This design was run with modified .lib files in place of the original ASAP7 PDK's. Gate delays, capacitances and power were changed (see the excerpt below), so these are not the results of the original ASAP7. The PDK's .lef, .gds and wire RC files are unchanged.

<file path="src/rtl/tc_ps_gp_bus_rd_fifo.sv">
// Read-data stage for the PS GP0 bus region (ADDH_BUS, addr-high 3, addr-low 4).
// Buffers words from the bus receiver in a small FIFO. Each gp0_b4r pulse pops
// one word into a held read-data register for the PS read mux. The stage also
// reports a fill level and sticky overflow/underflow status flags.
//
// Write handshake: a word transfers on a clk edge when wr_vld & wr_rdy are both
// high. wr_rdy is registered, does not depend on wr_vld, and is high whenever
// the FIFO has a free slot. If wr_vld is high while wr_rdy is low, the word is
// dropped and ovf is set. No retry is expected.
module tc_ps_gp_bus_rd_fifo #(
    parameter int          DEPTH      = 16,
    parameter int          AW         = 4,
    parameter logic [31:0] EMPTY_WORD = 32'hDEAD_0000
) (
    input  logic          clk,
    input  logic          rst,
    input  logic          wr_vld,
    input  logic [31:0]   wr_data,
    output logic          wr_rdy,
    input  logic          gp0_b4r,
    output logic [31:0]   rd_data,
    output logic          rd_data_vld,
    output logic [AW:0]   fifo_cnt,
    output logic          ovf,
    output logic          udf,
    input  logic          sts_clr
);

    localparam logic [AW:0] FULL_CNT = (AW+1)'(DEPTH);

    logic [31:0]   mem [DEPTH];
    logic [AW-1:0] wr_ptr;
    logic [AW-1:0] rd_ptr;
    logic [AW:0]   cnt_next;
    logic          push;
    logic          pop;
    logic          pop_empty;
    logic          push_full;

    // Decode this cycle's accepted push/pop and the error events.
    always_comb begin
        push      = 1'b0;
        pop       = 1'b0;
        pop_empty = 1'b0;
        push_full = 1'b0;
        push      = wr_vld & wr_rdy;
        push_full = wr_vld & ~wr_rdy;
        pop       = gp0_b4r & (fifo_cnt != '0);
        pop_empty = gp0_b4r & (fifo_cnt == '0);
    end

    // Next fill level. A simultaneous push and pop leaves the count unchanged.
    always_comb begin
        cnt_next = fifo_cnt;
        if (push && !pop) begin
            cnt_next = fifo_cnt + 1'b1;
        end else if (pop && !push) begin
            cnt_next = fifo_cnt - 1'b1;
        end
    end

    // Storage write. RAM contents need no reset.
    always_ff @(posedge clk) begin
        if (push) begin
            mem[wr_ptr] <= wr_data;
        end
    end

    // Pointers, fill level and registered ready.
    always_ff @(posedge clk) begin
        if (!rst) begin
            wr_ptr   <= '0;
            rd_ptr   <= '0;
            fifo_cnt <= '0;
            wr_rdy   <= 1'b1;
        end else begin
            if (push) begin
                wr_ptr <= wr_ptr + 1'b1;
            end
            if (pop) begin
                rd_ptr <= rd_ptr + 1'b1;
            end
            fifo_cnt <= cnt_next;
            wr_rdy   <= (cnt_next != FULL_CNT);
        end
    end

    // Held read word. It updates once per gp0_b4r pulse. A pop on an empty
    // FIFO returns a marker word, and there is no write-through bypass.
    always_ff @(posedge clk) begin
        if (!rst) begin
            rd_data     <= '0;
            rd_data_vld <= 1'b0;
        end else begin
            rd_data_vld <= gp0_b4r;
            if (pop) begin
                rd_data <= mem[rd_ptr];
            end else if (pop_empty) begin
                rd_data <= EMPTY_WORD;
            end
        end
    end

    // Sticky status flags. A set event wins over a clear in the same cycle.
    always_ff @(posedge clk) begin
        if (!rst) begin
            ovf <= 1'b0;
            udf <= 1'b0;
        end else begin
            if (push_full) begin
                ovf <= 1'b1;
            end else if (sts_clr) begin
                ovf <= 1'b0;
            end
            if (pop_empty) begin
                udf <= 1'b1;
            end else if (sts_clr) begin
                udf <= 1'b0;
            end
        end
    end

endmodule

</file>
<file path="config.mk">
export PLATFORM = asap7
export DESIGN_NAME = tc_ps_gp_bus_rd_fifo
export DESIGN_NICKNAME = d
export VERILOG_FILES = /design/src/rtl/tc_ps_gp_bus_rd_fifo.sv
export SDC_FILE = /design/constraint.sdc
export NUM_CORES = 1
export LEC_CHECK = 0
export ABC_CLOCK_PERIOD_IN_PS = 430
export BUFFER_PORTS_ARGS = -buffer_cell BUFx2_ASAP7_75t_R
export CORE_MARGIN = 3
export CORE_UTILIZATION = 62
export CORNER = TC
export DETAILED_ROUTE_END_ITERATION = 12
export GPL_TIMING_DRIVEN = 0
export PLACE_DENSITY = 0.82
export SKIP_LAST_GASP = 1
export SYNTH_ARGS = -nofsm -noshare
export SYNTH_HDL_FRONTEND = slang
export SYNTH_SLANG_ARGS = --single-unit
export TC_NLDM_LIB_FILES = /design/modified/asap7sc7p5t_AO_RVT_TT_nldm_211120.lib /design/modified/asap7sc7p5t_INVBUF_RVT_TT_nldm_220122.lib /design/modified/asap7sc7p5t_OA_RVT_TT_nldm_211120.lib /design/modified/asap7sc7p5t_SIMPLE_RVT_TT_nldm_211120.lib /design/modified/asap7sc7p5t_SEQ_RVT_TT_nldm_220123.lib
export TNS_END_PERCENT = 20
</file>
<file path="constraint.sdc">
# times in ps, capacitances in fF
create_clock -name clk -period 430 [get_ports clk]
set_clock_uncertainty 15 [all_clocks]
set_input_delay 86 -clock clk [delete_from_list [all_inputs] [get_ports clk]]
set_output_delay 86 -clock clk [all_outputs]
set_load 2 [all_outputs]
</file>
<file path="asap7_excerpts/config.mk">
# Some lines of asap7/config.mk
# A value set with ?= is a default, which the design's own settings replace.
export DONT_USE_CELLS          = *x1p*_ASAP7* *xp*_ASAP7*
export DONT_USE_CELLS          += SDF* ICG*
export MIN_ROUTING_LAYER       ?= M2
export MIN_CLK_ROUTING_LAYER   ?= M4
export MAX_ROUTING_LAYER       ?= M7
</file>
<file path="asap7_excerpts/tech.lef">
# Some lines of asap7/lef/asap7_tech_1x_201209.lef
LAYER M1
  TYPE ROUTING ;
  DIRECTION VERTICAL ;
  PITCH 0.036 ;
  WIDTH 0.018 ;
END M1
LAYER M2
  TYPE ROUTING ;
  DIRECTION HORIZONTAL ;
  WIDTH 0.018 ;
  PITCH 0.045 0.036 ;
END M2
LAYER M3
  TYPE ROUTING ;
  DIRECTION VERTICAL ;
  PITCH 0.036 ;
  WIDTH 0.018 ;
END M3
LAYER M4
  TYPE ROUTING ;
  DIRECTION HORIZONTAL ;
  PITCH 0.048 ;
  WIDTH 0.024 ;
END M4
LAYER M5
  TYPE ROUTING ;
  DIRECTION VERTICAL ;
  PITCH 0.048 ;
  WIDTH 0.024 ;
END M5
LAYER M6
  TYPE ROUTING ;
  DIRECTION HORIZONTAL ;
  PITCH 0.064 ;
  WIDTH 0.032 ;
END M6
LAYER M7
  TYPE ROUTING ;
  DIRECTION VERTICAL ;
  PITCH 0.064 ;
  WIDTH 0.032 ;
  TYPE ROUTING ;
  DIRECTION VERTICAL ;
END M7
# Some lines of asap7/lef/asap7sc7p5t_28_R_1x_220121a.lef
SITE asap7sc7p5t
  CLASS CORE ;
  SIZE 0.054 BY 0.270 ;
END asap7sc7p5t
</file>
<file path="asap7_excerpts/setRC.tcl">
# Some lines of asap7/setRC.tcl
# kohm/um and fF/um, for estimates until the routed wires are extracted.
set_layer_rc -layer M2 -resistance 4.62311E-02 -capacitance 1.84542E-01
set_layer_rc -layer M3 -resistance 3.63251E-02 -capacitance 1.53955E-01
set_layer_rc -layer M4 -resistance 2.03083E-02 -capacitance 1.89434E-01
set_layer_rc -layer M5 -resistance 1.93005E-02 -capacitance 1.71593E-01
set_layer_rc -layer M6 -resistance 1.18619E-02 -capacitance 1.76146E-01
set_layer_rc -layer M7 -resistance 1.25311E-02 -capacitance 1.47030E-01
set_wire_rc -signal -resistance 3.23151E-02 -capacitance 1.73323E-01
set_wire_rc -clock -resistance 5.13971E-02 -capacitance 1.44549E-01
</file>
<file path="asap7_excerpts/modified/cells.lib">
/* modified .lib (not the original values) */
/* Excerpt of the modified library that the flow read. Cells: for some kinds of gate, the type with
   the most instances after synthesis (run 1). Some cells of the worst setup path after synthesis
   (run 1) are included. Some of that path's arcs have their delay table, with only the index points
   near the path's slews and loads. Of an arc's conditions, only those that set its delay on the
   path are kept. The other tables are samples, cut to their first index points. Units and nominal
   conditions, the same in each file, are given once. Everything else is left out. */
/* /design/modified/asap7sc7p5t_AO_RVT_TT_nldm_211120.lib (modified) */
library (asap7sc7p5t_AO_RVT_TT_nldm_211120) {
  delay_model : table_lookup;
  capacitive_load_unit (1,ff);
  leakage_power_unit : "1pW";
  time_unit : "1ps";
  voltage_unit : "1V";
  nom_voltage : 0.7;
  lu_table_template (delay_template_7x7_x1) {
    variable_1 : input_net_transition;
    variable_2 : total_output_net_capacitance;
  }
  power_lut_template (power_template_7x7_x1) {
    variable_1 : input_transition_time;
    variable_2 : total_output_net_capacitance;
  }
  cell (AO21x1_ASAP7_75t_R) {
    area : 0.08748;
    leakage_power () {
      value : 87.3598;
    }
    pin (Y) {
      direction : output;
      function : "(A1 * A2) + (B)";
      timing () {
        related_pin : "A1";
        timing_sense : positive_unate;
        timing_type : combinational;
        cell_rise (delay_template_7x7_x1) {
          index_1 ("5, 10");
          index_2 ("0.72, 1.44");
          values ( \
            "12.4531, 14.8973", \
            "13.2806, 15.7236" \
          );
        }
      }
      internal_power () {
        related_pin : "B";
        when : "(!A1 * !A2)";
        rise_power (power_template_7x7_x1) {
          index_1 ("5, 10, 20");
          index_2 ("0.72, 1.44");
          values ( \
            "0.0808576, 0.0841008", \
            "0.0775296, 0.0805896", \
            "0.0742688, 0.0768478" \
          );
        }
      }
    }
    pin (A1) {
      direction : input;
      capacitance : 0.628308;
    }
    pin (A2) {
      direction : input;
      capacitance : 0.644123;
    }
    pin (B) {
      direction : input;
      capacitance : 0.644933;
    }
  }
}
/* /design/modified/asap7sc7p5t_INVBUF_RVT_TT_nldm_220122.lib (modified) */
library (asap7sc7p5t_INVBUF_RVT_TT_nldm_211120) {
  lu_table_template (delay_template_7x7_x1) {
    variable_1 : input_net_transition;
    variable_2 : total_output_net_capacitance;
  }
  cell (BUFx2_ASAP7_75t_R) {
    area : 0.0729;
    leakage_power () {
      value : 88.6769;
    }
    pin (Y) {
      direction : output;
      function : "A";
    }
    pin (A) {
      direction : input;
      capacitance : 0.534279;
    }
  }
  cell (BUFx6f_ASAP7_75t_R) {
    area : 0.1458;
    pin (Y) {
      direction : output;
      function : "A";
      timing () {
        related_pin : "A";
        timing_sense : positive_unate;
        timing_type : combinational;
        cell_rise (delay_template_7x7_x1) {
          index_1 ("5, 10");
          index_2 ("5.76, 11.52");
          values ( \
            "21.2169, 26.49", \
            "23.3571, 28.6378" \
          );
        }
      }
    }
    pin (A) {
      direction : input;
      capacitance : 1.20287;
    }
  }
  cell (INVx1_ASAP7_75t_R) {
    area : 0.04374;
    leakage_power () {
      value : 28.1373;
    }
    pin (Y) {
      direction : output;
      function : "!A";
    }
    pin (A) {
      direction : input;
      capacitance : 0.52074;
    }
  }
  cell (INVx2_ASAP7_75t_R) {
    area : 0.05832;
    pin (Y) {
      direction : output;
      function : "!A";
      timing () {
        related_pin : "A";
        timing_sense : negative_unate;
        timing_type : combinational;
        cell_fall (delay_template_7x7_x1) {
          index_1 ("10, 20");
          index_2 ("1.44, 2.88");
          values ( \
            "9.21026, 12.3976", \
            "12.0898, 16.3515" \
          );
        }
      }
    }
    pin (A) {
      direction : input;
      capacitance : 1.00196;
    }
  }
}
/* /design/modified/asap7sc7p5t_OA_RVT_TT_nldm_211120.lib (modified) */
library (asap7sc7p5t_OA_RVT_TT_nldm_211120) {
  lu_table_template (delay_template_7x7_x1) {
    variable_1 : input_net_transition;
    variable_2 : total_output_net_capacitance;
  }
  cell (OA21x2_ASAP7_75t_R) {
    area : 0.10206;
    leakage_power () {
      value : 88.911;
    }
    pin (Y) {
      direction : output;
      function : "(A1 * B) + (A2 * B)";
      timing () {
        related_pin : "B";
        timing_sense : positive_unate;
        timing_type : combinational;
        when : "(A1 * !A2)";
        cell_rise (delay_template_7x7_x1) {
          index_1 ("10, 20");
          index_2 ("1.44, 2.88, 5.76");
          values ( \
            "22.9436, 26.6196, 33.0126", \
            "25.2324, 28.9025, 35.2839" \
          );
        }
      }
    }
    pin (A1) {
      direction : input;
      capacitance : 0.504762;
    }
    pin (A2) {
      direction : input;
      capacitance : 0.532251;
    }
    pin (B) {
      direction : input;
      capacitance : 0.521115;
    }
  }
}
/* /design/modified/asap7sc7p5t_SIMPLE_RVT_TT_nldm_211120.lib (modified) */
library (asap7sc7p5t_SIMPLE_RVT_TT_nldm_211120) {
  lu_table_template (delay_template_7x7_x1) {
    variable_1 : input_net_transition;
    variable_2 : total_output_net_capacitance;
  }
  power_lut_template (power_template_7x7_x1) {
    variable_1 : input_transition_time;
    variable_2 : total_output_net_capacitance;
  }
  cell (AND2x2_ASAP7_75t_R) {
    area : 0.08748;
    leakage_power () {
      value : 115.335;
    }
    pin (Y) {
      direction : output;
      function : "(A * B)";
      timing () {
        related_pin : "A";
        timing_sense : positive_unate;
        timing_type : combinational;
        cell_rise (delay_template_7x7_x1) {
          index_1 ("5, 10, 20");
          index_2 ("1.44, 2.88");
          values ( \
            "20.2102, 23.937", \
            "21.47, 25.1856", \
            "23.8711, 27.5802" \
          );
        }
      }
    }
    pin (A) {
      direction : input;
      capacitance : 0.550992;
    }
    pin (B) {
      direction : input;
      capacitance : 0.600007;
    }
  }
  cell (NAND2x1_ASAP7_75t_R) {
    area : 0.08748;
    leakage_power () {
      value : 65.6896;
    }
    pin (Y) {
      direction : output;
      function : "(!A) + (!B)";
      timing () {
        related_pin : "B";
        timing_sense : negative_unate;
        timing_type : combinational;
        cell_rise (delay_template_7x7_x1) {
          index_1 ("10, 20, 40");
          index_2 ("0.72, 1.44, 2.88");
          values ( \
            "8.43446, 10.9299, 15.8051", \
            "11.046, 13.9273, 18.8007", \
            "14.754, 18.6852, 24.8055" \
          );
        }
      }
    }
    pin (A) {
      direction : input;
      capacitance : 0.792146;
    }
    pin (B) {
      direction : input;
      capacitance : 0.792265;
    }
  }
  cell (NOR2x1_ASAP7_75t_R) {
    area : 0.08748;
    leakage_power () {
      value : 45.1345;
    }
    pin (Y) {
      direction : output;
      function : "(!A * !B)";
      timing () {
        related_pin : "A";
        timing_sense : negative_unate;
        timing_type : combinational;
        cell_rise (delay_template_7x7_x1) {
          index_1 ("5, 10, 20");
          index_2 ("0.72, 1.44, 2.88");
          values ( \
            "7.88173, 10.2644, 14.9582", \
            "9.15863, 11.5601, 16.2783", \
            "11.186, 13.8582, 18.6017" \
          );
        }
      }
      internal_power () {
        related_pin : "B";
        rise_power (power_template_7x7_x1) {
          index_1 ("5, 10, 20");
          index_2 ("0.72, 1.44, 2.88");
          values ( \
            "0.152814, 0.155809, 0.157961", \
            "0.14797, 0.152578, 0.153856", \
            "0.144643, 0.147098, 0.149827" \
          );
        }
      }
    }
    pin (A) {
      direction : input;
      capacitance : 0.761034;
    }
    pin (B) {
      direction : input;
      capacitance : 0.773057;
    }
  }
  cell (OR3x1_ASAP7_75t_R) {
    area : 0.08748;
    leakage_power () {
      value : 50.3811;
    }
    pin (Y) {
      direction : output;
      function : "(A) + (B) + (C)";
      timing () {
        related_pin : "C";
        timing_sense : positive_unate;
        timing_type : combinational;
        cell_fall (delay_template_7x7_x1) {
          index_1 ("5, 10, 20");
          index_2 ("1.44, 2.88, 5.76");
          values ( \
            "42.2578, 50.2196, 64.0118", \
            "43.7789, 51.7521, 65.5039", \
            "46.5708, 54.5111, 68.3077" \
          );
        }
      }
    }
    pin (A) {
      direction : input;
      capacitance : 0.496868;
    }
    pin (B) {
      direction : input;
      capacitance : 0.464572;
    }
    pin (C) {
      direction : input;
      capacitance : 0.464812;
    }
  }
  cell (XNOR2x2_ASAP7_75t_R) {
    area : 0.16038;
    leakage_power () {
      value : 99.3455;
    }
    pin (Y) {
      direction : output;
      function : "(A * B) + (!A * !B)";
      timing () {
        related_pin : "A";
        timing_sense : positive_unate;
        timing_type : combinational;
        when : "B";
        cell_rise (delay_template_7x7_x1) {
          index_1 ("5, 10");
          index_2 ("1.44, 2.88");
          values ( \
            "17.4284, 20.3697", \
            "18.3473, 21.2882" \
          );
        }
      }
    }
    pin (A) {
      direction : input;
      capacitance : 1.01156;
    }
    pin (B) {
      direction : input;
      capacitance : 0.977962;
    }
  }
}
/* /design/modified/asap7sc7p5t_SEQ_RVT_TT_nldm_220123.lib (modified) */
library (asap7sc7p5t_SEQ_RVT_TT_nldm_220123) {
  lu_table_template (delay_template_7x7) {
    variable_1 : input_net_transition;
    variable_2 : total_output_net_capacitance;
  }
  power_lut_template (passive_power_template_7x1) {
    variable_1 : input_transition_time;
  }
  cell (DFFHQNx1_ASAP7_75t_R) {
    area : 0.2916;
    leakage_power () {
      value : 183.79;
    }
    pin (QN) {
      direction : output;
      function : "IQN";
      timing () {
        related_pin : "CLK";
        timing_sense : non_unate;
        timing_type : rising_edge;
        cell_rise (delay_template_7x7) {
          index_1 ("5, 10");
          index_2 ("0.72, 1.44, 2.88");
          values ( \
            "64.7021, 71.4267, 82.379", \
            "67.0836, 73.8158, 84.7704" \
          );
        }
      }
    }
    pin (CLK) {
      direction : input;
      capacitance : 0.531704;
      internal_power () {
        when : "(!D * !QN)";
        fall_power (passive_power_template_7x1) {
          index_1 ("5, 10, 20");
          values ( \
            "0.407424, 0.404988, 0.400799" \
          );
        }
      }
    }
    pin (D) {
      direction : input;
      capacitance : 0.625881;
    }
    ff (IQN,IQNN) {
      clocked_on : "CLK";
      next_state : "!D";
    }
  }
}
</file>
# results with the modified .lib
After elaboration in Yosys (flattened, before gate mapping)
Memories as Yosys holds them, arrays and structs flattened. A register that Yosys moved wholly into a read port is not among the register bits.
Cells that the tools add are included.
{"block": "totals", "ram_bits": 512, "elab_cells": 39, "inputBits": 37, "out_inout_bits": 41, "mem_count": 1, "register_bits": 49}
{"name": "mem", "words": 16, "word_bits": 32, "rd": 1, "rd_ports_with_merged_regs": 1, "wr": 1, "line": "31", "source": "logic [31:0] mem [DEPTH];"}
{"block": "classes", "eq_ne": 1, "n_mux": 11, "addsub": 4, "n_bitwise": 5, "n_reduce_logical": 9}
{"cell": "$mux 32", "count": 2}
{"cell": "$mux 5", "count": 2}
{"cell": "$add 4x1->4 const B", "count": 2}
{"cell": "$mux 4", "count": 2}
{"cell": "$reduce_bool 2->1", "count": 3}
{"cell": "$add 5x1->5 const B", "count": 1}
{"cell": "$logic_not 5->1", "count": 1}
{"cell": "$mux 1", "count": 5}
{"cell": "$ne 5x5->1 const B", "count": 1}
{"cell": "$reduce_bool 5->1", "count": 1}
{"cell": "$sub 5x1->5 const B", "count": 1}
{"cell": "$and 1x1->1", "count": 4}
{"cell": "$logic_and 1x1->1", "count": 2}
{"cell": "$logic_not 1->1", "count": 2}
{"cell": "$not 1->1", "count": 1}

Depth between registers and ports, before layout
Gate-level depths: netlist (run 1).
{"block": "depth", "ltp_word": 6, "depth_mapped": 9, "depth_no_buf": 5}

Worst setup path before layout (run 1)
OpenSTA, ideal clock, no wires.
{"block": "synth_timing", "path_kind": "input-to-reg", "start": "input wr_vld", "end": "memory mem[15][11]", "t_arrival_ps": 334.9, "setup_time_ps": 25.0, "n_path_buf": 3, "setup_slack_ps": 55.0, "path_stages": 8, "cell_sequence": "BUFx6f INVx2 OR3x1 OR4x1 BUFx6f BUFx6f NAND2x1 OA21x2"}
{"block": "synth_via", "elab_chain_cells": 3}
{"item": "from (decl)", "line": "17", "source": "input logic wr_vld,"}
{"item": "$and 1x1->1", "line": "46", "source": "push = wr_vld & wr_rdy;"}
{"item": "$mux 1", "line": "64", "source": "if (push) begin"}
{"item": "$mux 1 (implied by the code)", "line": "65", "source": "mem[wr_ptr] <= wr_data;"}
{"item": "to (decl)", "line": "31"}
Every way passes these cells.

Worst setup path after layout (run 1)
{"block": "layout_timing", "start": "register fifo_cnt[3]", "end": "output fifo_cnt[3]"}
{"item": "from (decl)", "line": "23", "source": "output logic [AW:0] fifo_cnt,"}
{"item": "from (signal assigned)", "line": "83", "source": "fifo_cnt <= cnt_next;"}
No word-level cell between the ends.

Use of the excerpt's cells after synthesis (run 1)
{"lib_cell": "DFFHQNx1", "count": 565, "area_um2": 164.754}
{"lib_cell": "AO21x1", "count": 539, "area_um2": 47.152}
{"lib_cell": "NOR2x1", "count": 421, "area_um2": 36.829}
{"lib_cell": "NAND2x1", "count": 376, "area_um2": 32.892}
{"lib_cell": "BUFx2", "count": 211, "area_um2": 15.382}
{"lib_cell": "OA21x2", "count": 119, "area_um2": 12.145}
{"lib_cell": "AND2x2", "count": 110, "area_um2": 9.623}
{"lib_cell": "INVx1", "count": 96, "area_um2": 4.199}
{"lib_cell": "OR3x1", "count": 24, "area_um2": 2.100}
{"lib_cell": "XNOR2x2", "count": 6, "area_um2": 0.962}
{"lib_cell": "BUFx6f", "count": 4, "area_um2": 0.583}
{"lib_cell": "INVx2", "count": 2, "area_um2": 0.117}
{"lib_cell": "types not in the excerpt (20)", "count": 272, "area_um2": 34.934}
{"lib_cell": "all cells", "count": 2745, "area_um2": 361.671}

Slew, load and delay along the worst setup path after synthesis (run 1)
OpenSTA, ideal clock, no wires.
{"block": "synth_path_start", "path_kind": "input-to-reg", "port_arrival_ps": 86.0}
{"lib_cell": "BUFx6f", "pins": "A -> Y", "edges": "rise -> rise", "in_slew_ps": 0.0, "fanout": 9, "load_cap_fF": 5.89, "cell_delay_ps": 19.2}
{"lib_cell": "INVx2", "pins": "A -> Y", "edges": "rise -> fall", "in_slew_ps": 16.0, "fanout": 5, "load_cap_fF": 2.36, "cell_delay_ps": 13.4}
{"lib_cell": "OR3x1", "pins": "C -> Y", "edges": "fall -> fall", "in_slew_ps": 14.6, "fanout": 6, "load_cap_fF": 3.38, "cell_delay_ps": 55.4}
{"lib_cell": "OR4x1", "pins": "D -> Y", "edges": "fall -> fall", "in_slew_ps": 40.4, "fanout": 2, "load_cap_fF": 1.74, "cell_delay_ps": 64.9}
{"lib_cell": "BUFx6f", "pins": "A -> Y", "edges": "fall -> fall", "in_slew_ps": 28.6, "fanout": 10, "load_cap_fF": 8.26, "cell_delay_ps": 34.4}
{"lib_cell": "BUFx6f", "pins": "A -> Y", "edges": "fall -> fall", "in_slew_ps": 18.0, "fanout": 10, "load_cap_fF": 7.92, "cell_delay_ps": 30.0}
{"lib_cell": "NAND2x1", "pins": "B -> Y", "edges": "fall -> rise", "in_slew_ps": 17.1, "fanout": 1, "load_cap_fF": 0.52, "cell_delay_ps": 9.5}
{"lib_cell": "OA21x2", "pins": "B -> Y", "edges": "rise -> rise", "in_slew_ps": 15.2, "fanout": 1, "load_cap_fF": 0.63, "cell_delay_ps": 22.1}
{"block": "synth_capture", "t_arrival_ps": 334.9, "required_time_ps": 390.0, "setup_slack_ps": 55.0}

# results with the modified .lib
==> impl_metrics.json, run 1 <==
{
  "status": "completed",
  "finalPower_mw": 3.732,
  "gp_congestion": 0.6150,
  "final_cell_mix": "564 x DFFHQNx1, 539 x AO21x1, 421 x NOR2x1",
  "fin_setup_tns_ps": 0,
  "ys_seq_area_frac": 0.4555,
  "cts_tree": "built",
  "start_kind": "flop",
  "dp.cells": 2997,
  "end_kind": "output pin",
  "min_from": "wr_data[27]",
  "fin_crit_ps": 426.1,
  "yosysUniqueCellTypes": 32,
  "hold_violations": 0,
  "grt_max_degree": 25,
  "layout_commonest_cell": "DFFHQNx1",
  "cp_max_fo": 6,
  "slew_headroom": 0.5373,
  "r2r-start": "wr_ptr[0]$_SDFFE_PN0P_",
  "ys.warnings.count": 1,
  "vias": 26250,
  "dr.first_iter.drc_count": 579,
  "synth_top_cell_by_area": "DFFHQNx1",
  "synthesis.instances": 2745,
  "hpwl_um": 6822,
  "hp-class": "in2reg",
  "crit_start": "fifo_cnt[3]$_SDFF_PN0_",
  "ant_nets": 0,
  "fin_util": 0.6821,
  "grt_usage": 0.1194,
  "critPathKind": "reg2out",
  "synth.avg_cell_area_um2": 0.1318,
  "final_cell_count_no_fill": 3136,
  "slowest_delay_ps": 102,
  "irDropWorstVdd_mv": 4.948,
  "arrival_ps": 325,
  "rsz0062_at_grt": "yes",
  "maxCapViolCount": 0,
  "syn_area_um2": 361.7,
  "synth_area_leaders": "DFFHQNx1 46%, AO21x1 13%, NOR2x1 10%, NAND2x1 9.1%, BUFx2 4.3%",
  "critPathTopFamily": "flip-flops",
  "cts_max_level": 1,
  "fmax_mhz": 2347,
  "postSynthNetCount": 2782,
  "start_util": 0.6320,
  "insertion_delay_ps": 133,
  "grt_pass1_wl_um": 13580,
  "n_antenna_cell": 0,
  "crit_required_ps": 329,
  "crit_buf_inv": 2,
  "gr-usage-m3": 0.2638,
  "viasPerCell": 8.372,
  "pin_count": 78,
  "die-height_um": 30.15,
  "synth_top_area_share": 0.4555,
  "top_usage_layer": "M3",
  "n_fill_cell": 2840,
  "p_leak_nw": 253.4,
  "area_growth_pct": 7.926,
  "slew_viol_final": 0,
  "setup_viol": 0,
  "gr-total-overflow": 0,
  "cts_buffers": 30,
  "cts_buffer_depth": 3,
  "grt_pass1_vias": 23550,
  "tightest_slew_ps": 148.1,
  "wl_um": 9359,
  "crit_chain": "INVx1, BUFx2",
  "portBuffers": 76,
  "grt_use_m2": 0.2503,
  "p_per_area_mw_per_mm2": 9562,
  "die_w_um": 30.15,
  "drive_above_1_share": 0.2828,
  "dr.pass1.iters": 5,
  "period_share": 0.9909,
  "rows": 88,
  "yosys_register_bits": 565,
  "nets": 2973,
  "dieArea_um2": 909.1,
  "cts_sinks": 565,
  "drc_errors": 0,
  "cts-root-buf": "BUFx8",
  "use_m4": 0.02412,
  "post-cts-setup-buffer-count": 0,
  "clkTransAtPathRegs_ps": 29,
  "avgRoutedWirePerCell_um": 2.984,
  "core_um2": 572.2,
  "cpMaxStageDelayCell": "DFFHQNx1"
}
==> cells by family after synthesis <==
family,count (synthesis),synth area share
DFF,565,0.4555
buffers and inverters,343,0.06333
AOI/OAI and AO/OA,838,0.2353
xor gates and xnor gates,7,0.003104
and+or+nand+nor,992,0.2427
==> Yosys cell counts (all sizes together) <==
| library cell | number |
|---|---|
| DFFHQN | 565 |
| AO21 | 539 |
| NOR2 | 421 |
| NAND2 | 376 |
| BUF | 245 |
| OA21 | 119 |
| AND2 | 110 |
| INV | 98 |
| AO33 | 64 |
| OA211 | 44 |
| AND3 | 35 |
| OR3 | 24 |
| AO221 | 22 |
| AO22 | 12 |
| AND4 | 11 |
| AO222 | 11 |
| AOI221 | 11 |
| OA33 | 11 |
| OR4 | 8 |
| XNOR2 | 6 |
| AND5 | 4 |
| OAI21 | 2 |
| OR2 | 2 |
| AOI21 | 1 |
| NOR3 | 1 |
| OA221 | 1 |
| OA31 | 1 |
| XOR2 | 1 |
==> routing by layer <==
layer	routed length, um	vias up
M5	485	8
M4	1022	259
M2	3070	14430
M1	-	9627
M6	6	0
M7	0	-
M3	4774	1929
==> path summary, 6_finish.rpt <==
kind,to,slack (ps),depth (start not counted)
worst max-delay path,fifo_cnt[3],4,2
worst min-delay path,mem[1][27]$_DFFE_PP_,11,4
worst max register to register,mem[5][8]$_DFFE_PP_,7,7
worst min register to register,rd_data[23]$_SDFFE_PN0P_,58,1
==> power by group <==
group | internal, mW | leakage [nW] | switching, mW
Sequential | 1.33 | 99.4 | 0.125
Combinational | 0.457 | 143 | 0.675
Clock | 0.563 | 11.1 | 0.582
Total | 2.35 | 253 | 1.38
==> final cells by class <==
cell class              instances  area [um2]  area share
clock inverters                16       1.487    0.003810
flip-flops and latches        565       164.8      0.4221
well taps                     176       5.132     0.01315
inverters                      98       4.330     0.01109
multi-input cells            1837       174.1      0.4460
plain buffers                 245       18.62     0.04770
repair buffers                159       11.59     0.02970
clock buffers                  40       10.34     0.02648
==> worst reg2reg max path, stage delays in order, from the launching register on <==
cell and delay, ps:
DFFHQNx1 69, BUFx2 44, OR3x1 67, OR4x1 75
BUFx3 45, BUFx3 43, NAND2x1 17, OA21x2 23
==> what timing repair did <==
| action | CTS | global route |
|---|---|---|
| hold buffers | 82 | 1 |
| resized for setup | 0 | 5 |
| setup endpoints to repair | 0 | 86 |
| endpoints found under the hold margin | 199 | 1 |
==> sequential cells by signal (all words and copies together) (netlist names), named ones only <==
name	count
fifo_cnt	5
mem	512
ovf	1
rd_data	32
rd_data_vld	1
rd_ptr	4
udf	1
wr_ptr	4
wr_rdy	1
==> stage by stage <==
stage / hold slack [ps] / instance area (um2) / setup WS, ps
2_1_floorplan: 54.07 / 361.7 / 55.03
3_3_place_gp: 57.41 / 372.3 / 8.790
3_5_place_dp: 56.65 / 372.3 / 5.143
4_1_cts: 0.1878 / 390.1 / 1.254
5_1_grt: 7.188 / 390.3 / -5.942
6_report: 10.72 / 390.3 / 3.923
Note: power is estimated with default switching activity, not from simulation.
==> inputs of run 2 (changes only) <==
ABC_AREA = 1   (was unset)
CORE_UTILIZATION = 63   (was 62)
PLACE_DENSITY = 0.83   (was 0.82)
# results with the modified .lib
==> impl_metrics.json, run 2 <==
{
  "fin_util": 0.6868,
  "async_reset_ff_frac": 0,
  "ant_nets": 0,
  "hold_end": "mem[0][14]$_DFFE_PP_",
  "hold_violations": 0,
  "layout_commonest_cell": "NAND2x1",
  "min_from": "wr_data[14]",
  "grt_usage": 0.1203,
  "yosys_register_bits": 565,
  "avgRoutedWirePerCell_um": 2.921,
  "rsz0062_at_grt": "no",
  "insertion_delay_ps": 139,
  "critPathKind": "reg2out",
  "grt_pass1_wl_um": 14550,
  "cts-root-buf": "BUFx8",
  "end_kind": "output pin",
  "synth_top_area_share": 0.4228,
  "placedInstanceArea_um2": 400.5,
  "cp_max_fo": 6,
  "vias": 27650,
  "synthesis.instances": 3015,
  "p_leak_nw": 279.5,
  "drc_errors": 0,
  "synth_area_leaders": "DFFHQNx1 42%, NAND2x1 15%, OA21x2 11%, AO21x1 9.2%, AOI21x1 7.5%",
  "start_kind": "flop",
  "finalWorstSetupSlack_ps": 15.96,
  "worstHoldPathCells": 5,
  "clkTransAtPathRegs_ps": 25,
  "ys.flop_type": "DFFHQNx1",
  "top_register": "mem",
  "area_growth_pct": 7.585,
  "portBuffers": 76,
  "period_share": 0.9629,
  "ys_seq_area_frac": 0.4228,
  "slew_headroom": 0.5309,
  "cpMaxStageDelayCell": "DFFHQNx1",
  "fin_crit_ps": 414.0,
  "wl_um": 9960,
  "die-height_um": 30.87,
  "pin_count": 78,
  "reg2reg_slack_ps": 32,
  "finalPower_mw": 3.533,
  "maxCapViolCount": 0,
  "rows": 91,
  "fin_setup_tns_ps": 0,
  "dr.first_iter.drc_count": 480,
  "crit_buf_inv": 2,
  "yosysUniqueCellTypes": 31,
  "nets": 3242,
  "cts_sinks": 565,
  "final_cell_mix": "660 x NAND2x1, 565 x DFFHQNx1, 437 x OA21x2",
  "critPathTopFamily": "flip-flops",
  "p_per_area_mw_per_mm2": 8428,
  "timing.rr.end": "rd_data[12]$_SDFFE_PN0P_",
  "synth_most_common_cell": "NAND2x1",
  "gr-total-overflow": 0,
  "start_util": 0.6384,
  "dp.cells": 3273,
  "reg2reg_depth": 11,
  "fin_area_um2": 419.2,
  "setup_viol": 0,
  "core_um2": 610.3,
  "synth_commonest_cells": "660 x NAND2x1, 565 x DFFHQNx1, 437 x OA21x2",
  "drive_above_1_share": 0.2968,
  "crit_chain": "INVx2, BUFx2",
  "hpwl_um": 7436,
  "hp-class": "in2reg",
  "synth_top_cell_by_area": "DFFHQNx1",
  "n_fill_cell": 2992,
  "fmax_mhz": 2415,
  "dr.pass1.iters": 5,
  "status": "completed",
  "crit_required_ps": 329,
  "largest_reg_flops": 512,
  "final_cell_count_no_fill": 3410,
  "post-cts-setup-buffer-count": 0,
  "syn_area_um2": 389.6,
  "die_w_um": 30.87,
  "top_regs": "mem: 512 flops, rd_data: 32 flops, fifo_cnt: 5 flops",
  "tightest_slew_ps": 150.1,
  "hold_ws_ps": 3.894,
  "n_antenna_cell": 0,
  "cts_buffers": 31,
  "cts_buffer_depth": 3,
  "cts_tree": "built",
  "cts_max_level": 1,
  "grt_max_degree": 24,
  "viasPerCell": 8.109,
  "irDropWorstVdd_mv": 3.849,
  "grt_pass1_vias": 24750,
  "slew_viol_final": 0,
  "postSynthNetCount": 3052,
  "dieArea_um2": 952.9,
  "synth.avg_cell_area_um2": 0.1292,
  "gp_congestion": 0.6351,
  "arrival_ps": 313,
  "ys.warnings.count": 1,
  "pre_cts_slack_ps": 26.23,
  "slowest_delay_ps": 94
}
run 2: cell types whose count changed in the layout (fill, tap and decap cells not counted), sizes merged, moves of 43 or more:
cell,before,now
AO33,64,0
NOR2,421,153
OAI21,2,56
AOI21,1,251
AO21,539,411
NAND2,376,674
OA211,44,0
AND2,110,32
INV,113,156
OA21,119,437
run 2: worst max-delay path by stage:
stage                                       from                  endpoint  slack [ps]  depth (start not counted)
after floorplan                wr_rdy$_SDFF_PN1_      mem[3][24]$_DFFE_PP_          96                          9
after global placement                   gp0_b4r  rd_data[11]$_SDFFE_PN0P_          28                          8
after detailed placement                 gp0_b4r  rd_data[11]$_SDFFE_PN0P_          26                          8
after CTS                 fifo_cnt[2]$_SDFF_PN0_               fifo_cnt[2]          15                          2
after global routing      fifo_cnt[2]$_SDFF_PN0_               fifo_cnt[2]           6                          2
final                     fifo_cnt[2]$_SDFF_PN0_               fifo_cnt[2]          16                          2
run 2: report_power, final:
part           internal, mW  switching [mW]
registers              1.31           0.115
logic                 0.361           0.574
clock network         0.574           0.597
total                  2.25            1.29
run 2: per-layer routing:
layer,share of wire,vias to the layer above,track usage,wire (um)
M1,-,10250,-,-
M2,0.34,15110,0.2839,3388
M3,0.46,2117,0.2371,4588
M4,0.18,159,0.04852,1782
M5,0.016,20,0.01480,164
M6,0.0035,0,0,35
M7,0,-,0,0
run 2: cell type report:
| class | count | area [um2] | area share |
|---|---|---|---|
| flip-flops and latches | 565 | 164.8 | 0.3930 |
| inverters | 145 | 6.532 | 0.01558 |
| repair buffers | 157 | 11.45 | 0.02730 |
| clock buffers | 41 | 10.50 | 0.02504 |
| multi-input cells | 2056 | 198.1 | 0.4725 |
| plain buffers | 249 | 20.28 | 0.04838 |
| well taps | 182 | 5.307 | 0.01266 |
| clock inverters | 15 | 2.289 | 0.005461 |
run 2: cells by family after synthesis:
kind of cell | count (synthesis) | synth area share
xor gates and xnor gates | 3 | 0.001235
DFF | 565 | 0.4228
and+or+nand+nor | 895 | 0.2072
buffers and inverters | 394 | 0.06878
AOI/OAI and AO/OA | 1158 | 0.2999
run 2: worst min-delay path, cell delays in order:
cell	delay, ps
BUFx2	18
BUFx2	26
INVx1	21
NOR2x1	13
AO21x1	14
run 2: repair_timing:
| item | in CTS | in global routing |
|---|---|---|
| endpoints found under the setup margin | 1 | 0 |
| hold endpoints to repair | 203 | 1 |
| gates resized for setup | 1 | 0 |
| hold buffers | 80 | 1 |
